[src/rtl/minimig_autoconfig_chain.sv]
// Amiga autoconfig daisy chain: presents one board descriptor at a time in the
// $E8xxxx space and assigns Z2/Z3 base addresses or shuts boards up in slot order.
module minimig_autoconfig_chain #(
  parameter int unsigned NUM_BOARDS = 4,
  parameter int unsigned IDXW       = 2
) (
  input  logic                       clk,
  input  logic                       reset,
  input  logic [NUM_BOARDS-1:0]      board_en,
  input  logic [NUM_BOARDS-1:0]      board_z3,
  input  logic                       rom_we,
  input  logic [IDXW+5:0]            rom_a,
  input  logic [3:0]                 rom_d,
  input  logic                       cfg_sel,
  input  logic                       cfg_rd,
  input  logic                       cfg_wr,
  input  logic [5:0]                 cfg_a,
  input  logic [15:0]                cfg_wdata,
  output logic [15:0]                cfg_rdata,
  output logic [16*NUM_BOARDS-1:0]   base_addr,
  output logic [NUM_BOARDS-1:0]      board_cfg,
  output logic [NUM_BOARDS-1:0]      board_shut,
  output logic                       cfg_done
);

  localparam int unsigned DEPTH = NUM_BOARDS * 64;

  typedef enum logic [1:0] {
    SCAN   = 2'd0,
    ACTIVE = 2'd1,
    DONE   = 2'd2
  } state_t;

  state_t                    state_q, state_d;
  logic [IDXW-1:0]           cur_q, cur_d;
  logic [NUM_BOARDS-1:0]     visited_q, visited_d;
  logic [3:0]                latch_q, latch_d;
  logic [16*NUM_BOARDS-1:0]  base_d;
  logic [NUM_BOARDS-1:0]     cfg_d, shut_d;
  logic [15:0]               rdata_d;
  logic                      done_d;

  logic                      rd, wr, found;
  logic [IDXW-1:0]           pick;
  logic [3:0]                ram_nib, nib;

  // Descriptor store holds true nibbles; erased locations read as 4'hF
  logic [3:0] mem [DEPTH] = '{default: 4'hF};

  // Write port stays live through reset so software can preload descriptors
  always_ff @(posedge clk) begin
    if (rom_we) mem[rom_a] <= rom_d;
  end

  assign rd = cfg_sel && cfg_rd;
  assign wr = cfg_sel && cfg_wr;

  always_comb begin
    state_d   = state_q;
    cur_d     = cur_q;
    visited_d = visited_q;
    latch_d   = latch_q;
    base_d    = base_addr;
    cfg_d     = board_cfg;
    shut_d    = board_shut;
    rdata_d   = cfg_rdata;
    found     = 1'b0;
    pick      = '0;

    // Lowest enabled slot not yet handled
    for (int i = NUM_BOARDS - 1; i >= 0; i--) begin
      if (board_en[i] && !visited_q[i]) begin
        found = 1'b1;
        pick  = IDXW'(i);
      end
    end

    // Only offsets $00/$02 are stored true; everything else reads inverted
    ram_nib = mem[{cur_q, cfg_a}];
    nib     = (cfg_a == 6'h00 || cfg_a == 6'h01) ? ram_nib : ~ram_nib;

    if (rd) rdata_d = (state_q == ACTIVE) ? {nib, 12'hFFF} : 16'hFFFF;

    unique case (state_q)
      SCAN: begin
        latch_d = 4'h0;
        if (found) begin
          cur_d   = pick;
          state_d = ACTIVE;
        end else begin
          state_d = DONE;
        end
      end
      ACTIVE: begin
        if (wr) begin
          if (cfg_a == 6'h25 && !board_z3[cur_q]) begin
            latch_d = cfg_wdata[15:12];
          end else if (cfg_a == 6'h24 && !board_z3[cur_q]) begin
            base_d[{cur_q, 4'b0000} +: 16] = {8'h00, cfg_wdata[15:12], latch_q};
            cfg_d[cur_q]     = 1'b1;
            visited_d[cur_q] = 1'b1;
            state_d          = SCAN;
          end else if (cfg_a == 6'h22 && board_z3[cur_q]) begin
            base_d[{cur_q, 4'b0000} +: 16] = cfg_wdata;
            cfg_d[cur_q]     = 1'b1;
            visited_d[cur_q] = 1'b1;
            state_d          = SCAN;
          end else if (cfg_a == 6'h26) begin
            shut_d[cur_q]    = 1'b1;
            visited_d[cur_q] = 1'b1;
            state_d          = SCAN;
          end
        end
      end
      DONE: begin
        state_d = DONE;
      end
      default: begin
        state_d = SCAN;
      end
    endcase

    done_d = (state_d == DONE);
  end

  always_ff @(posedge clk) begin
    if (reset) begin
      state_q    <= SCAN;
      cur_q      <= '0;
      visited_q  <= '0;
      latch_q    <= 4'h0;
      base_addr  <= '0;
      board_cfg  <= '0;
      board_shut <= '0;
      cfg_rdata  <= 16'hFFFF;
      cfg_done   <= 1'b0;
    end else begin
      state_q    <= state_d;
      cur_q      <= cur_d;
      visited_q  <= visited_d;
      latch_q    <= latch_d;
      base_addr  <= base_d;
      board_cfg  <= cfg_d;
      board_shut <= shut_d;
      cfg_rdata  <= rdata_d;
      cfg_done   <= done_d;
    end
  end

endmodule

[config.mk]
export PLATFORM = asap7
export DESIGN_NAME = minimig_autoconfig_chain
export DESIGN_NICKNAME = d
export VERILOG_FILES = /design/src/rtl/minimig_autoconfig_chain.sv
export SDC_FILE = /design/constraint.sdc
export NUM_CORES = 1
export LEC_CHECK = 0
export CORE_UTILIZATION = 57
export CORNER = TC
export DETAILED_ROUTE_END_ITERATION = 12
export DONT_BUFFER_PORTS = 1
export GPL_ROUTABILITY_DRIVEN = 1
export GPL_TIMING_DRIVEN = 0
export PLACE_DENSITY = 0.86
export SLEW_MARGIN = 20
export SYNTH_ARGS = -nofsm -noshare
export SYNTH_HDL_FRONTEND = slang
export SYNTH_SLANG_ARGS = --single-unit
[constraint.sdc]
# times in ps, capacitances in fF
create_clock -name clk -period 425 [get_ports clk]
set_input_delay 127.5 -clock clk [delete_from_list [all_inputs] [get_ports clk]]
set_output_delay 127.5 -clock clk [all_outputs]
set_load 5 [all_outputs]
======== After elaboration in Yosys (flattened, before gate mapping) ========
Memories as Yosys holds them, arrays and structs flattened.
Index checks and enable logic that the tools add are counted.
storage, ports and cells
  word-level logic and storage cells ...... 94
  bits in registers ....................... 101
  memories kept ........................... 1
  output and inout bits ................... 89
  memory bits (writable) .................. 1024
operators by class
  multiplexer cells ....................... 35
  reductions and logical operators ........ 26
  shift-type cells ........................ 3
  bitwise gates (word level) .............. 7
  equal/unequal tests ..................... 10
  $lt $le $gt $ge ......................... 2
  add/sub/neg operators ................... 1
memory list
  memory  words  bits a word  rd ports  clocked after Yosys merged registers in  write ports  line  RTL
  mem     256    4            1         0                                        1            48    logic [3:0] mem [DEPTH] = '{default: 4'hF};
operators with widths
  operator                                                number
  bitwise mux 64 bit                                      2
  two-way mux 64 bit                                      2
  variable part select 16 x 8 -> 64 bit                   2
  variable shift 16 x 8 -> 64 bit (first input constant)  1
  two-way mux 4 bit                                       8
  == test 6 bit (second input constant)                   4
  two-way mux 2 bit                                       10
  two-way mux 16 bit                                      1
  OR 4 bit                                                3
  logical AND 1 bit                                       10
  two-way mux 1 bit                                       8
  negation 6 -> 8 bit                                     1
  case mux 4 bit (2 select lines)                         1
  AND reduction 4 bit                                     2
  == test 6 x 1 -> 1 bit (second input constant)          1
  logical NOT 6 bit                                       1
  case mux 2 bit (3 select lines)                         1
  AND reduction 6 bit                                     1
  logical NOT 1 bit                                       5
  == test 2 bit (second input constant)                   2
  NOT 4 bit                                               1
  nonzero test 2 bit                                      2
  < comparator 2 x 3 -> 1 bit (second input constant)     1
  NOT 1 bit                                               3
  11 further kinds                                        11

======== Logic depth before layout (Yosys ltp) ========
Gate-level depths: netlist (run 1).
  word-level depth ........................ 9
  gate-level depth with buffers ........... 12
  gate-level depth less buffers ........... 8

======== Worst setup path after synthesis (run 1) ========
Ideal clock, no wire load.
  path kind ............................... input port to flip-flop
  from .................................... input cfg_a[3]
  to ...................................... register base_addr[59]
  data required time ...................... 404.9 ps
  data arrival time ....................... 422.0 ps
  cell stages on the path ................. 11
  setup slack ............................. -17.1 ps
  buffers on the path ..................... 3
  cells stage by stage .................... BUFx2 INVx1 AND5x1 OA21x2 NAND2x1 AO21x1 OR2x2 BUFx2 BUFx3 NAND2x1 OA211x2
between the ends
  cells in the longest elaborated chain, start to end .. 4
RTL lines
  what                                                              line         RTL
  start: declaration                                                17           input logic [5:0] cfg_a,
  == test 6 bit (on tied branches)                                  98, 103, 96
  logical AND 1 bit (on tied branches)                              98, 103, 96
  nonzero test 2 bit (no line) / NOT 1 bit (equally long branches)  -
  AND reduction 4 bit (no line)                                     -
  end signal: assignment                                            142          base_addr <= base_d;
  end: declaration                                                  20           output logic [16*NUM_BOARDS-1:0] base_addr,
Parallel ways exist; a longest one is shown, timed or not.
A chain may end at the register's enable or synchronous reset.

======== Worst setup path in the final report (run 1) ========
  from .................................... input cfg_a[2]
  to ...................................... register cfg_rdata[12]
between the ends
  cells in the longest elaborated chain, start to end .. 4
RTL lines
  what                                                  line  RTL
  memory (256 x 4 bit), or another cell as far along    -
  NOT 4 bit / logical OR 1 bit (equally long branches)  80    nib = (cfg_a == 6'h00 || cfg_a == 6'h01) ? ram_nib : ~ram_nib;
  two-way mux 4 bit (*)                                 80
  two-way mux 16 bit (*)                                82    if (rd) rdata_d = (state_q == ACTIVE) ? {nib, 12'hFFF} : 16'hFFFF;
  end signal: assignment                                145   cfg_rdata <= rdata_d;
  end: declaration                                      19    output logic [15:0] cfg_rdata,
Every way passes the cells marked *; elsewhere a longest branch is shown, timed or not.

==> impl_metrics.tcl, run 1 <==
set metrics [dict create \
    outcome "complete, but fails checks" \
    failed_checks "negative setup slack" \
    timing.slew.headroom 0.556 \
    viasPerCell 9.09 \
    hp-start "cfg_wdata[13]" \
    post_dp_cell_area_um2 776 \
    wl_m3_um 10900 \
    post_drt_wl_per_cell_um 3.80 \
    max_freq_mhz 2280 \
    p_leak_nw 730 \
    cts-htree-levels 2 \
    fp-row-count 135 \
    synth_area_per_cell_um2 0.126 \
    cts.path.max_buffers 3 \
    areaGrowthSynthToFinish_pct 4.75 \
    port_buffers 0 \
    grt_pass1_vias 50000 \
    grt_setup_unrepaired "false" \
    detailedRoute.firstIterationViolations 1657 \
    ys_ff_latch 1112 \
    dp.final_hpwl_um 17800 \
    number_of_cells_on_the_worst_hold_path 3 \
    critical_path_arrival_ps 544 \
    worst_pin_slew_ps 142 \
    total_routed_length_um 24800 \
    fin_worst_skew_ps 11.9 \
    wirelength_m2_um 6560 \
    die_h_um 38.6 \
    worst_ep_required_time_ps 530 \
    finalMaxSlewViolations 0 \
    clock-sinks 1112 \
    irDropWorstVdd_uv 4870 \
    chipWidth_um 38.6 \
    cts_tree "built" \
    crit_type "input port to flip-flop" \
    start_util 0.574 \
    post_cts_resize_count 1 \
    postRouteAntennaNets 0 \
    crit_buf_inv 4 \
    critPathMaxStageDelay_ps 60 \
    netlist_cell_types 37 \
    min_delay_worst_endpoint "base_addr[45]" \
    via_total_after_detailed_routing 59300 \
    clock_tree.root_cell "BUFx8_ASAP7_75t_R" \
    post_route_setup_tns_ps -25.4 \
    dpl_worst_slack_ps -128 \
    floorplan.die_area_um2 1490 \
    coreArea_um2 1330 \
    remaining_drc_errors 0 \
    grt_start_max_net_pins 26 \
    top_delay_family_on_crit_path "buffers and inverters" \
    cts-buffers-inserted 56 \
    diodes 0 \
    place_congestion 0.721 \
    rr_worst_depth 11 \
    nets 6186 \
    insertion_delay_ps 118 \
    hp-class "input port to flip-flop" \
    stdcell_area_um2 802 \
    synthesis.yosys.warnings 1 \
    crit_slowest_cell "BUFx2_ASAP7_75t_R" \
    maxCapViolCount 0 \
    sequential_element_share_of_the_synthesized_area 0.424 \
    grt_first_pass_wirelength_um 33400 \
    worstPathCellList "BUFx4f, BUFx3, NOR2x2, BUFx3, BUFx2, AO221x1, OAI22x1, AO22x2, OR3x1, OA211x2" \
    cts_hold_buffers 0 \
    worst-path-max-fanout 10 \
    count_of_pins_on_the_block_boundary 137 \
    timing.reg2reg.setup_slack_ps 34 \
    r2r-end "base_addr[11]" \
    ys_dominant_reg_cell "DFFHQNx1_ASAP7_75t_R" \
    drt_pass_1_iters 4 \
    clk_pin_slew_worst_paths_ps 17 \
    route.m4.wl_um 5400 \
    fillCellCount 6416 \
    power_per_cell_area_nw_per_um2 8860 \
    synthCells 6069 \
    area_of_the_multi_input_gates_um2 388 \
    fin_util 0.601 \
    hold_violations 0 \
    report.final.setup_viol 4 \
    layout_setup_ws_ps -13.9 \
    globalRoute.totalOverflow 0 \
    grtUsageTotal 0.191 \
    period_share 1.03 \
    synthArstFlopShare 0 \
    drive_above_1_share 0.246 \
    r2r-start "cur_q[0]" \
    period_minus_slack_ps 439 \
    critical_path.most_common_cell "BUFx3_ASAP7_75t_R" \
    netlist_area_um2 765 \
    seq_area_um2 324 \
    setup.worst_path.end_class "flip-flop" \
    cts_post_setup_buffers_inserted 0 \
    timing.critical_path.from_type "input port" \
]
-- per-stage QoR --
stage / power (mW) / std cells / hold slack (ps)
final: 7.10 / 6519 / 32.8
after global routing: 7.17 / 6519 / 25.5
after CTS: 7.03 / 6519 / 25.0
after detailed placement: 4.84 / 6418 / 54.4
after global placement: 4.82 / 6418 / 54.4
after floorplan: 4.63 / 6080 / 51.9
-- how the worst max path moves through the flow --
stage              from             to  slack [ps]  depth (start not counted)
6_report       cfg_a[2]  cfg_rdata[12]         -14                         10
5_1_grt        cfg_a[2]  cfg_rdata[15]           2                         10
4_1_cts        cfg_a[2]  cfg_rdata[15]          16                         10
3_5_place_dp   cfg_a[2]  cfg_rdata[12]        -128                         10
3_3_place_gp   cfg_a[2]  cfg_rdata[12]        -127                         10
2_1_floorplan  cfg_a[2]  cfg_rdata[12]       -0.06                         10
-- Yosys cell counts (10+ instances only) --
cell / instances / area (um2)
AOI211x1_ASAP7_75t_R: 19 / 3.32
OAI22x1_ASAP7_75t_R: 24 / 3.50
OR2x2_ASAP7_75t_R: 60 / 5.25
AOI21x1_ASAP7_75t_R: 18 / 2.10
OR3x1_ASAP7_75t_R: 76 / 6.65
AND2x2_ASAP7_75t_R: 345 / 30.2
BUFx3_ASAP7_75t_R: 43 / 3.76
NAND2x1_ASAP7_75t_R: 370 / 32.4
OAI21x1_ASAP7_75t_R: 98 / 11.4
AO222x2_ASAP7_75t_R: 48 / 8.40
OA21x2_ASAP7_75t_R: 132 / 13.5
BUFx2_ASAP7_75t_R: 456 / 33.2
AND4x1_ASAP7_75t_R: 33 / 3.37
INVx1_ASAP7_75t_R: 316 / 13.8
OR4x1_ASAP7_75t_R: 10 / 1.02
OA211x2_ASAP7_75t_R: 286 / 33.4
AO22x1_ASAP7_75t_R: 10 / 1.31
AND3x1_ASAP7_75t_R: 142 / 12.4
DFFHQNx1_ASAP7_75t_R: 1112 / 324
AO21x1_ASAP7_75t_R: 1355 / 119
OA22x2_ASAP7_75t_R: 16 / 2.33
NOR2x1_ASAP7_75t_R: 1026 / 89.8
-- cell type report --
class / count / share of cell area
flip-flops and latches: 1112 / 0.404
plain buffers: 510 / 0.0489
multi-input cells: 4126 / 0.485
clock inverters: 8 / 0.000909
inverters: 320 / 0.0176
clock buffers: 93 / 0.0307
tie cells: 12 / 0.000655
well taps: 338 / 0.0123
-- metal layers --
| layer | up-vias | share of wire | global-route usage |
|---|---|---|---|
| M3 | 6431 | 0.44 | 0.360 |
| M2 | 31100 | 0.27 | 0.385 |
| M7 | - | 0.0029 | 0.00420 |
| M4 | 1054 | 0.22 | 0.117 |
| M1 | 20500 | - | - |
| M5 | 125 | 0.071 | 0.0832 |
| M6 | 22 | 0.0046 | 0.000496 |
-- cells by family after synthesis --
group | after synthesis | share of synthesized area
and+or+nand+nor | 2081 | 0.240
AOI/OAI and AO/OA | 2045 | 0.268
buffers and inverters | 830 | 0.0689
other | 1 | 0.0000571
DFF | 1112 | 0.424
-- flip-flops by register name, summed over array words and instances (netlist names) --
name and cells:
base_addr 64, cfg_done 1, board_shut 4, cur_q 2, visited_q 4, board_cfg 4
latch_q 4, mem 1024, state_q 1, cfg_rdata 4
-- cells in the final DEF (no fill, tap or decap), types with 18 or more instances in the layout --
cell type             netlist  routed
DFFHQNx1_ASAP7_75t_R     1112    1112
INVx1_ASAP7_75t_R         316     315
NOR2x1_ASAP7_75t_R       1026    1025
OR2x2_ASAP7_75t_R          60      60
BUFx3_ASAP7_75t_R          43      46
NAND2x1_ASAP7_75t_R       370     369
AND3x1_ASAP7_75t_R        142     142
OAI22x1_ASAP7_75t_R        24      24
AOI21x1_ASAP7_75t_R        18      18
BUFx2_ASAP7_75t_R         456     453
OA21x2_ASAP7_75t_R        132     132
AND2x2_ASAP7_75t_R        345     345
BUFx16f_ASAP7_75t_R         0      52
OR3x1_ASAP7_75t_R          76      76
BUFx4f_ASAP7_75t_R          6      19
AO21x1_ASAP7_75t_R       1355    1355
AOI211x1_ASAP7_75t_R       19      19
AO222x2_ASAP7_75t_R        48      48
AND4x1_ASAP7_75t_R         33      33
OAI21x1_ASAP7_75t_R        98      98
OA211x2_ASAP7_75t_R       286     286
-- power by group --
| part | switching, mW | internal (mW) | total, mW |
|---|---|---|---|
| Combinational | 0.586 | 0.538 | 1.12 |
| Clock | 1.11 | 1.22 | 2.33 |
| Sequential | 0.177 | 3.47 | 3.65 |
| Total | 1.87 | 5.23 | 7.10 |
-- tightest hold or removal path, stage by stage --
cell	delay, ps
INVx1_ASAP7_75t_R	6
OR3x1_ASAP7_75t_R	16
AOI21x1_ASAP7_75t_R	9
Note: power is estimated with default switching activity, not from simulation.
==> inputs of run 2 (changes only) <==
--- a/config.mk
+++ b/config.mk
@@ -5,13 +5,15 @@
 export SDC_FILE = /design/constraint.sdc
 export NUM_CORES = 1
 export LEC_CHECK = 0
-export CORE_UTILIZATION = 57
+export CORE_MARGIN = 2
+export CORE_UTILIZATION = 68
 export CORNER = TC
 export DETAILED_ROUTE_END_ITERATION = 12
 export DONT_BUFFER_PORTS = 1
 export GPL_ROUTABILITY_DRIVEN = 1
 export GPL_TIMING_DRIVEN = 0
-export PLACE_DENSITY = 0.86
+export PLACE_DENSITY = 0.95
+export SETUP_SLACK_MARGIN = 20.0
 export SLEW_MARGIN = 20
 export SYNTH_ARGS = -nofsm -noshare
 export SYNTH_HDL_FRONTEND = slang
==> constraint.sdc (replaced) <==
# times in ps, capacitances in fF
create_clock -name clk -period 530 [get_ports clk]
set_input_delay 159 -clock clk [delete_from_list [all_inputs] [get_ports clk]]
set_output_delay 159 -clock clk [all_outputs]
set_load 5 [all_outputs]
==> run 2 against run 1 <==
  * The flow now finishes without violations
  * Setup slack improved by 50 ps
  * Count of clock-buffer cells in the layout fell by 4
  * Cell count fell by 0.46%
  * Clock skew rose by 2.9 ps
  * Via count rose by 2.2%
  * Non-clock buffer count did not move
  * Cell area fell by 0.15%
  * Clock power fell by 20%
  * Worst hold slack improved by 21 ps
  * Critical path type unchanged
  * Largest power group unchanged
==> impl_metrics.tcl, run 2 (synthesis results as in run 1) <==
set metrics [dict create \
    outcome "finished, final reports clean" \
    report.power.total_mw 5.69 \
    clock-sinks 1112 \
    fillCellCount 4949 \
    total_routed_length_um 24900 \
    final.hold.worst_slack_ps 54.2 \
    dpl_worst_slack_ps -57.7 \
    grt_start_max_net_pins 26 \
    insertion_delay_ps 118 \
    viasPerCell 9.33 \
    worst_ep_required_time_ps 636 \
    max_freq_mhz 2020 \
    cts_hold_buffers 0 \
    place_congestion 0.747 \
    via_total_after_detailed_routing 60600 \
    crit_type "input port to flip-flop" \
    setup.worst_path.end_class "flip-flop" \
    postRouteAntennaNets 0 \
    coreArea_um2 1110 \
    layout_setup_ws_ps 36.0 \
    worst_pin_slew_ps 145 \
    layout_common_cells "AO21x1_ASAP7_75t_R (1355), DFFHQNx1_ASAP7_75t_R (1112), NOR2x1_ASAP7_75t_R (1026)" \
    report.final.setup_viol 0 \
    finalMaxSlewViolations 0 \
    period_share 0.932 \
    detailedRoute.firstIterationViolations 1742 \
    largest_register "mem" \
    areaGrowthSynthToFinish_pct 4.59 \
    timing.reg2reg.setup_slack_ps 120 \
    port_buffers 0 \
    stdcell_area_um2 800 \
    floorplan.die_area_um2 1410 \
    largestRegisters "mem: 1024 flops, base_addr: 64 flops" \
    grtUsageTotal 0.203 \
    wirelength_m2_um 6040 \
    irDropWorstVdd_uv 4010 \
    grt_first_pass_wirelength_um 33700 \
    route.m4.wl_um 5950 \
    nets 6186 \
    period_minus_slack_ps 494 \
    fp-row-count 123 \
    drt_pass_1_iters 5 \
    cts-htree-levels 2 \
    cts_post_setup_buffers_inserted 0 \
    start_util 0.688 \
    remaining_drc_errors 0 \
    drive_above_1_share 0.245 \
    p_leak_nw 728 \
    globalRoute.totalOverflow 0 \
    critical_path_arrival_ps 600 \
    largest_register_ffs 1024 \
    cts_tree "built" \
    cts-buffers-inserted 56 \
    grt_pass1_vias 50800 \
    hp-class "flip-flop to flip-flop" \
    dp.final_hpwl_um 17900 \
    count_of_pins_on_the_block_boundary 137 \
    diodes 0 \
    clock_tree.root_cell "BUFx8_ASAP7_75t_R" \
    commonest_non_fill_non_tap_cell_in_the_layout "AO21x1_ASAP7_75t_R" \
    post_drt_wl_per_cell_um 3.83 \
    timing.critical_path.from_type "input port" \
    maxCapViolCount 0 \
    grt_setup_unrepaired "false" \
    wl_m3_um 10700 \
    clk_pin_slew_worst_paths_ps 18 \
    timing.slew.headroom 0.548 \
    worst-path-max-fanout 10 \
    hold_violations 0 \
    chipWidth_um 37.5 \
    post_dp_cell_area_um2 775 \
    power_per_cell_area_nw_per_um2 7110 \
    cts.path.max_buffers 3 \
    die_h_um 37.5 \
    fin_worst_skew_ps 14.8 \
    post_cts_resize_count 0 \
]
run 2: final cells by class:
cell class              instances  area [um2]  area share
well taps                     308        8.98      0.0112
plain buffers                 510        38.7      0.0483
inverters                     320        14.1      0.0176
tie cells                      12       0.525    0.000656
clock buffers                  89        23.9      0.0299
multi-input cells            4126         388       0.485
flip-flops and latches       1112         324       0.405
clock inverters                12        1.74     0.00217
run 2: per-layer routing:
| layer | up-vias | share of wire | track usage |
|---|---|---|---|
| M1 | 20500 | - | - |
| M2 | 30900 | 0.24 | 0.401 |
| M3 | 7492 | 0.43 | 0.375 |
| M4 | 1429 | 0.24 | 0.131 |
| M5 | 182 | 0.081 | 0.0977 |
| M6 | 14 | 0.0074 | 0.00117 |
| M7 | - | 0.00032 | 0 |
run 2: report_power, final:
group | internal, mW | total [mW] | switching (mW)
registers | 2.78 | 2.92 | 0.143
clock network | 0.960 | 1.86 | 0.898
logic | 0.431 | 0.909 | 0.477
total | 4.17 | 5.69 | 1.52
run 2: final timing paths:
kind,start,to,depth (start not counted)
hold / removal,board_cfg[2],board_cfg[2],1
setup / recovery,cfg_a[2],cfg_rdata[15],10
setup reg to reg,cur_q[1],base_addr[59],11
hold reg to reg,board_cfg[2],board_cfg[2],1
run 2: worst max-delay path, stage by stage:
cell                 delay [ps]
BUFx4f_ASAP7_75t_R           21
BUFx3_ASAP7_75t_R            38
NOR2x1_ASAP7_75t_R           65
BUFx2_ASAP7_75t_R            82
OAI21x1_ASAP7_75t_R          35
OA211x2_ASAP7_75t_R          56
OA221x2_ASAP7_75t_R          34
AO22x2_ASAP7_75t_R           30
OR3x1_ASAP7_75t_R            29
OA211x2_ASAP7_75t_R          35
run 2: stage by stage:
step                TNS, ps  std cells  utilization
floorplan                 0       6080            -
global placement       -589       6388        0.697
detailed placement     -699       6388        0.697
CTS                       0       6489        0.720
global route              0       6489        0.720
finish                    0       6489        0.720
==> inputs of run 3 (changes only) <==
--- a/config.mk
+++ b/config.mk
@@ -13,6 +13,7 @@
 export GPL_ROUTABILITY_DRIVEN = 1
 export GPL_TIMING_DRIVEN = 0
 export PLACE_DENSITY = 0.95
+export REMOVE_ABC_BUFFERS = 1
 export SETUP_SLACK_MARGIN = 20.0
 export SLEW_MARGIN = 20
 export SYNTH_ARGS = -nofsm -noshare
==> run 3 against run 2 <==
  * The flow now finishes with violations (max-slew violations, negative setup slack)
  * Via count fell by 11%
  * Wire length fell by 27%
  * Cell area fell by 1.2%
  * Non-clock buffer count fell by 390
  * Combinational power fell by 6.4%
  * Clock power fell by 6%
  * Setup slack got worse by 82 ps
  * First-iteration DRC count fell by 6.1%
  * Cell count fell by 5.9%
  * Clock skew fell by 1.8 ps
  * Total power fell by 3.2%
  * Count of clock-buffer cells in the layout did not move
==> impl_metrics.tcl, run 3 (synthesis results as in run 1) <==
set metrics [dict create \
    dpl_worst_slack_ps -247 \
    dp.final_hpwl_um 10500 \
    diodes 0 \
    largestRegisters "mem: 1024 flops, base_addr: 64 flops" \
    start_util 0.688 \
    count_of_pins_on_the_block_boundary 137 \
    outcome "complete, but fails checks" \
    via_total_after_detailed_routing 53900 \
    maxCapViolCount 0 \
    place_congestion 0.580 \
    p_leak_nw 728 \
    clock-sinks 1112 \
    layout_common_cells "AO21x1_ASAP7_75t_R (1354), DFFHQNx1_ASAP7_75t_R (1112), NOR2x1_ASAP7_75t_R (1025)" \
    grt_setup_unrepaired "true" \
    power_per_cell_area_nw_per_um2 6970 \
    grtUsageTotal 0.144 \
    crit_end "cfg_rdata[14]" \
    post_drt_wl_per_cell_um 2.99 \
    fin_worst_skew_ps 13.1 \
    hold_violations 0 \
    finalMaxSlewViolations 302 \
    cts.path.max_buffers 3 \
    critical_path_arrival_ps 676 \
    grt_start_max_net_pins 257 \
    period_share 1.09 \
    commonest_non_fill_non_tap_cell_in_the_layout "AO21x1_ASAP7_75t_R" \
    cts-htree-levels 2 \
    total_routed_length_um 18300 \
    grt_pass1_vias 47100 \
    setup.worst_path.end_class "flip-flop" \
    chipWidth_um 37.5 \
    detailedRoute.firstIterationViolations 1636 \
    worstPathCellList "BUFx24, BUFx24, BUFx24, AND2x2, AO21x1, AO222x2, OA21x2, AO22x2, AND4x1, OR5x1, OA211x2" \
    viasPerCell 8.82 \
    post_dp_cell_area_um2 749 \
    timing.critical_path.from_type "input port" \
    cts_tree "built" \
    cts_hold_buffers 0 \
    timing.critical_path.from "cfg_a[0]" \
    critPathMaxStageDelay_ps 68 \
    clk_pin_slew_worst_paths_ps 18 \
    insertion_delay_ps 115 \
    clock_tree.root_cell "BUFx8_ASAP7_75t_R" \
    worst-path-max-fanout 133 \
    stdcell_area_um2 791 \
    max_freq_mhz 1740 \
    cts-buffers-inserted 56 \
    report.final.setup_viol 4 \
    critical_path.most_common_cell "BUFx24_ASAP7_75t_R" \
    timing.slew.headroom -0.372 \
    hp-class "input port to flip-flop" \
    place_inst 5933 \
    grt_first_pass_wirelength_um 26000 \
    timing.reg2reg.setup_slack_ps 89 \
    port_buffers 0 \
    failed_checks "max-slew violations, negative setup slack" \
    remaining_drc_errors 0 \
    post_route_setup_tns_ps -136 \
    fp-row-count 123 \
    postRouteAntennaNets 0 \
    worst_pin_slew_ps 439 \
    rr_worst_depth 9 \
    largest_register_ffs 1024 \
    final-instance-count-excl-fill 6107 \
    crit_type "input port to flip-flop" \
    report.power.total_mw 5.51 \
    die_h_um 37.5 \
    r2r-start "cur_q[1]" \
    drt_pass_1_iters 5 \
    layout_setup_ws_ps -45.8 \
    coreArea_um2 1110 \
    irDropWorstVdd_uv 4630 \
    r2r-end "base_addr[62]" \
    crit_slowest_cell "AND2x2_ASAP7_75t_R" \
    period_minus_slack_ps 576 \
    worst_ep_required_time_ps 631 \
    nets 5801 \
    globalRoute.totalOverflow 0 \
    drive_above_1_share 0.198 \
    areaGrowthSynthToFinish_pct 3.35 \
    floorplan.die_area_um2 1410 \
    largest_register "mem" \
]
run 3: cell count changes in the layout (fill, tap and decap cells not counted), sizes merged:
cell	delta
BUF	-390
INV	+7
NAND2	+1
run 3: how the worst min path moves through the flow:
stage / to / startpoint / depth (start not counted) / slack [ps]
after global routing: board_cfg[1] / reset / 1 / 37
after detailed placement: board_cfg[3] / board_cfg[3] / 1 / 53
after CTS: board_cfg[2] / reset / 1 / 35
after floorplan: board_cfg[0] / board_cfg[0] / 1 / 51
final: board_cfg[2] / reset / 1 / 43
after global placement: board_cfg[3] / board_cfg[3] / 1 / 52
run 3: per-stage QoR:
| stage | hold slack [ps] | utilization |
|---|---|---|
| floorplan | 51.0 | - |
| global placement | 52.3 | 0.662 |
| detailed placement | 52.8 | 0.674 |
| CTS | 35.4 | 0.700 |
| global route | 36.9 | 0.711 |
| finish | 42.6 | 0.711 |
run 3: metal layers:
| layer | wire, um | track usage | vias to the layer above |
|---|---|---|---|
| M7 | 1 | 0 | - |
| M6 | 19 | 0.000738 | 6 |
| M4 | 3240 | 0.0385 | 505 |
| M1 | - | - | 19700 |
| M3 | 8850 | 0.301 | 4971 |
| M5 | 734 | 0.0349 | 25 |
| M2 | 5440 | 0.322 | 28600 |
run 3: layout make-up:
type	count	area, um2
repair inverters	4	0.467
multi-input cells	4127	390
well taps	308	8.98
clock buffers	89	22.0
repair buffers	120	28.7
inverters	320	15.1
flip-flops and latches	1112	324
fillers	4482	321
tie cells	12	0.525
clock inverters	15	1.43
run 3: critical path, delay by kind of cell:
family	cells	cell delay, ps
buffers and inverters	3	100
AO/OA/AOI/OAI	5	165
AND/OR/NAND/NOR	3	131
run 3: repair_timing:
item,CTS,global route
setup buffers,2,18
pin swaps,0,21
gates cloned,17,22
gates resized for setup,10,45
setup endpoints to repair,77,56
run 3: report_power, final:
part           total [mW]  switching, mW  leakage (nW)  internal (mW)
combinational       0.851          0.399           451          0.451
clock                1.74          0.863          35.1          0.872
sequential           2.93          0.142           241           2.78
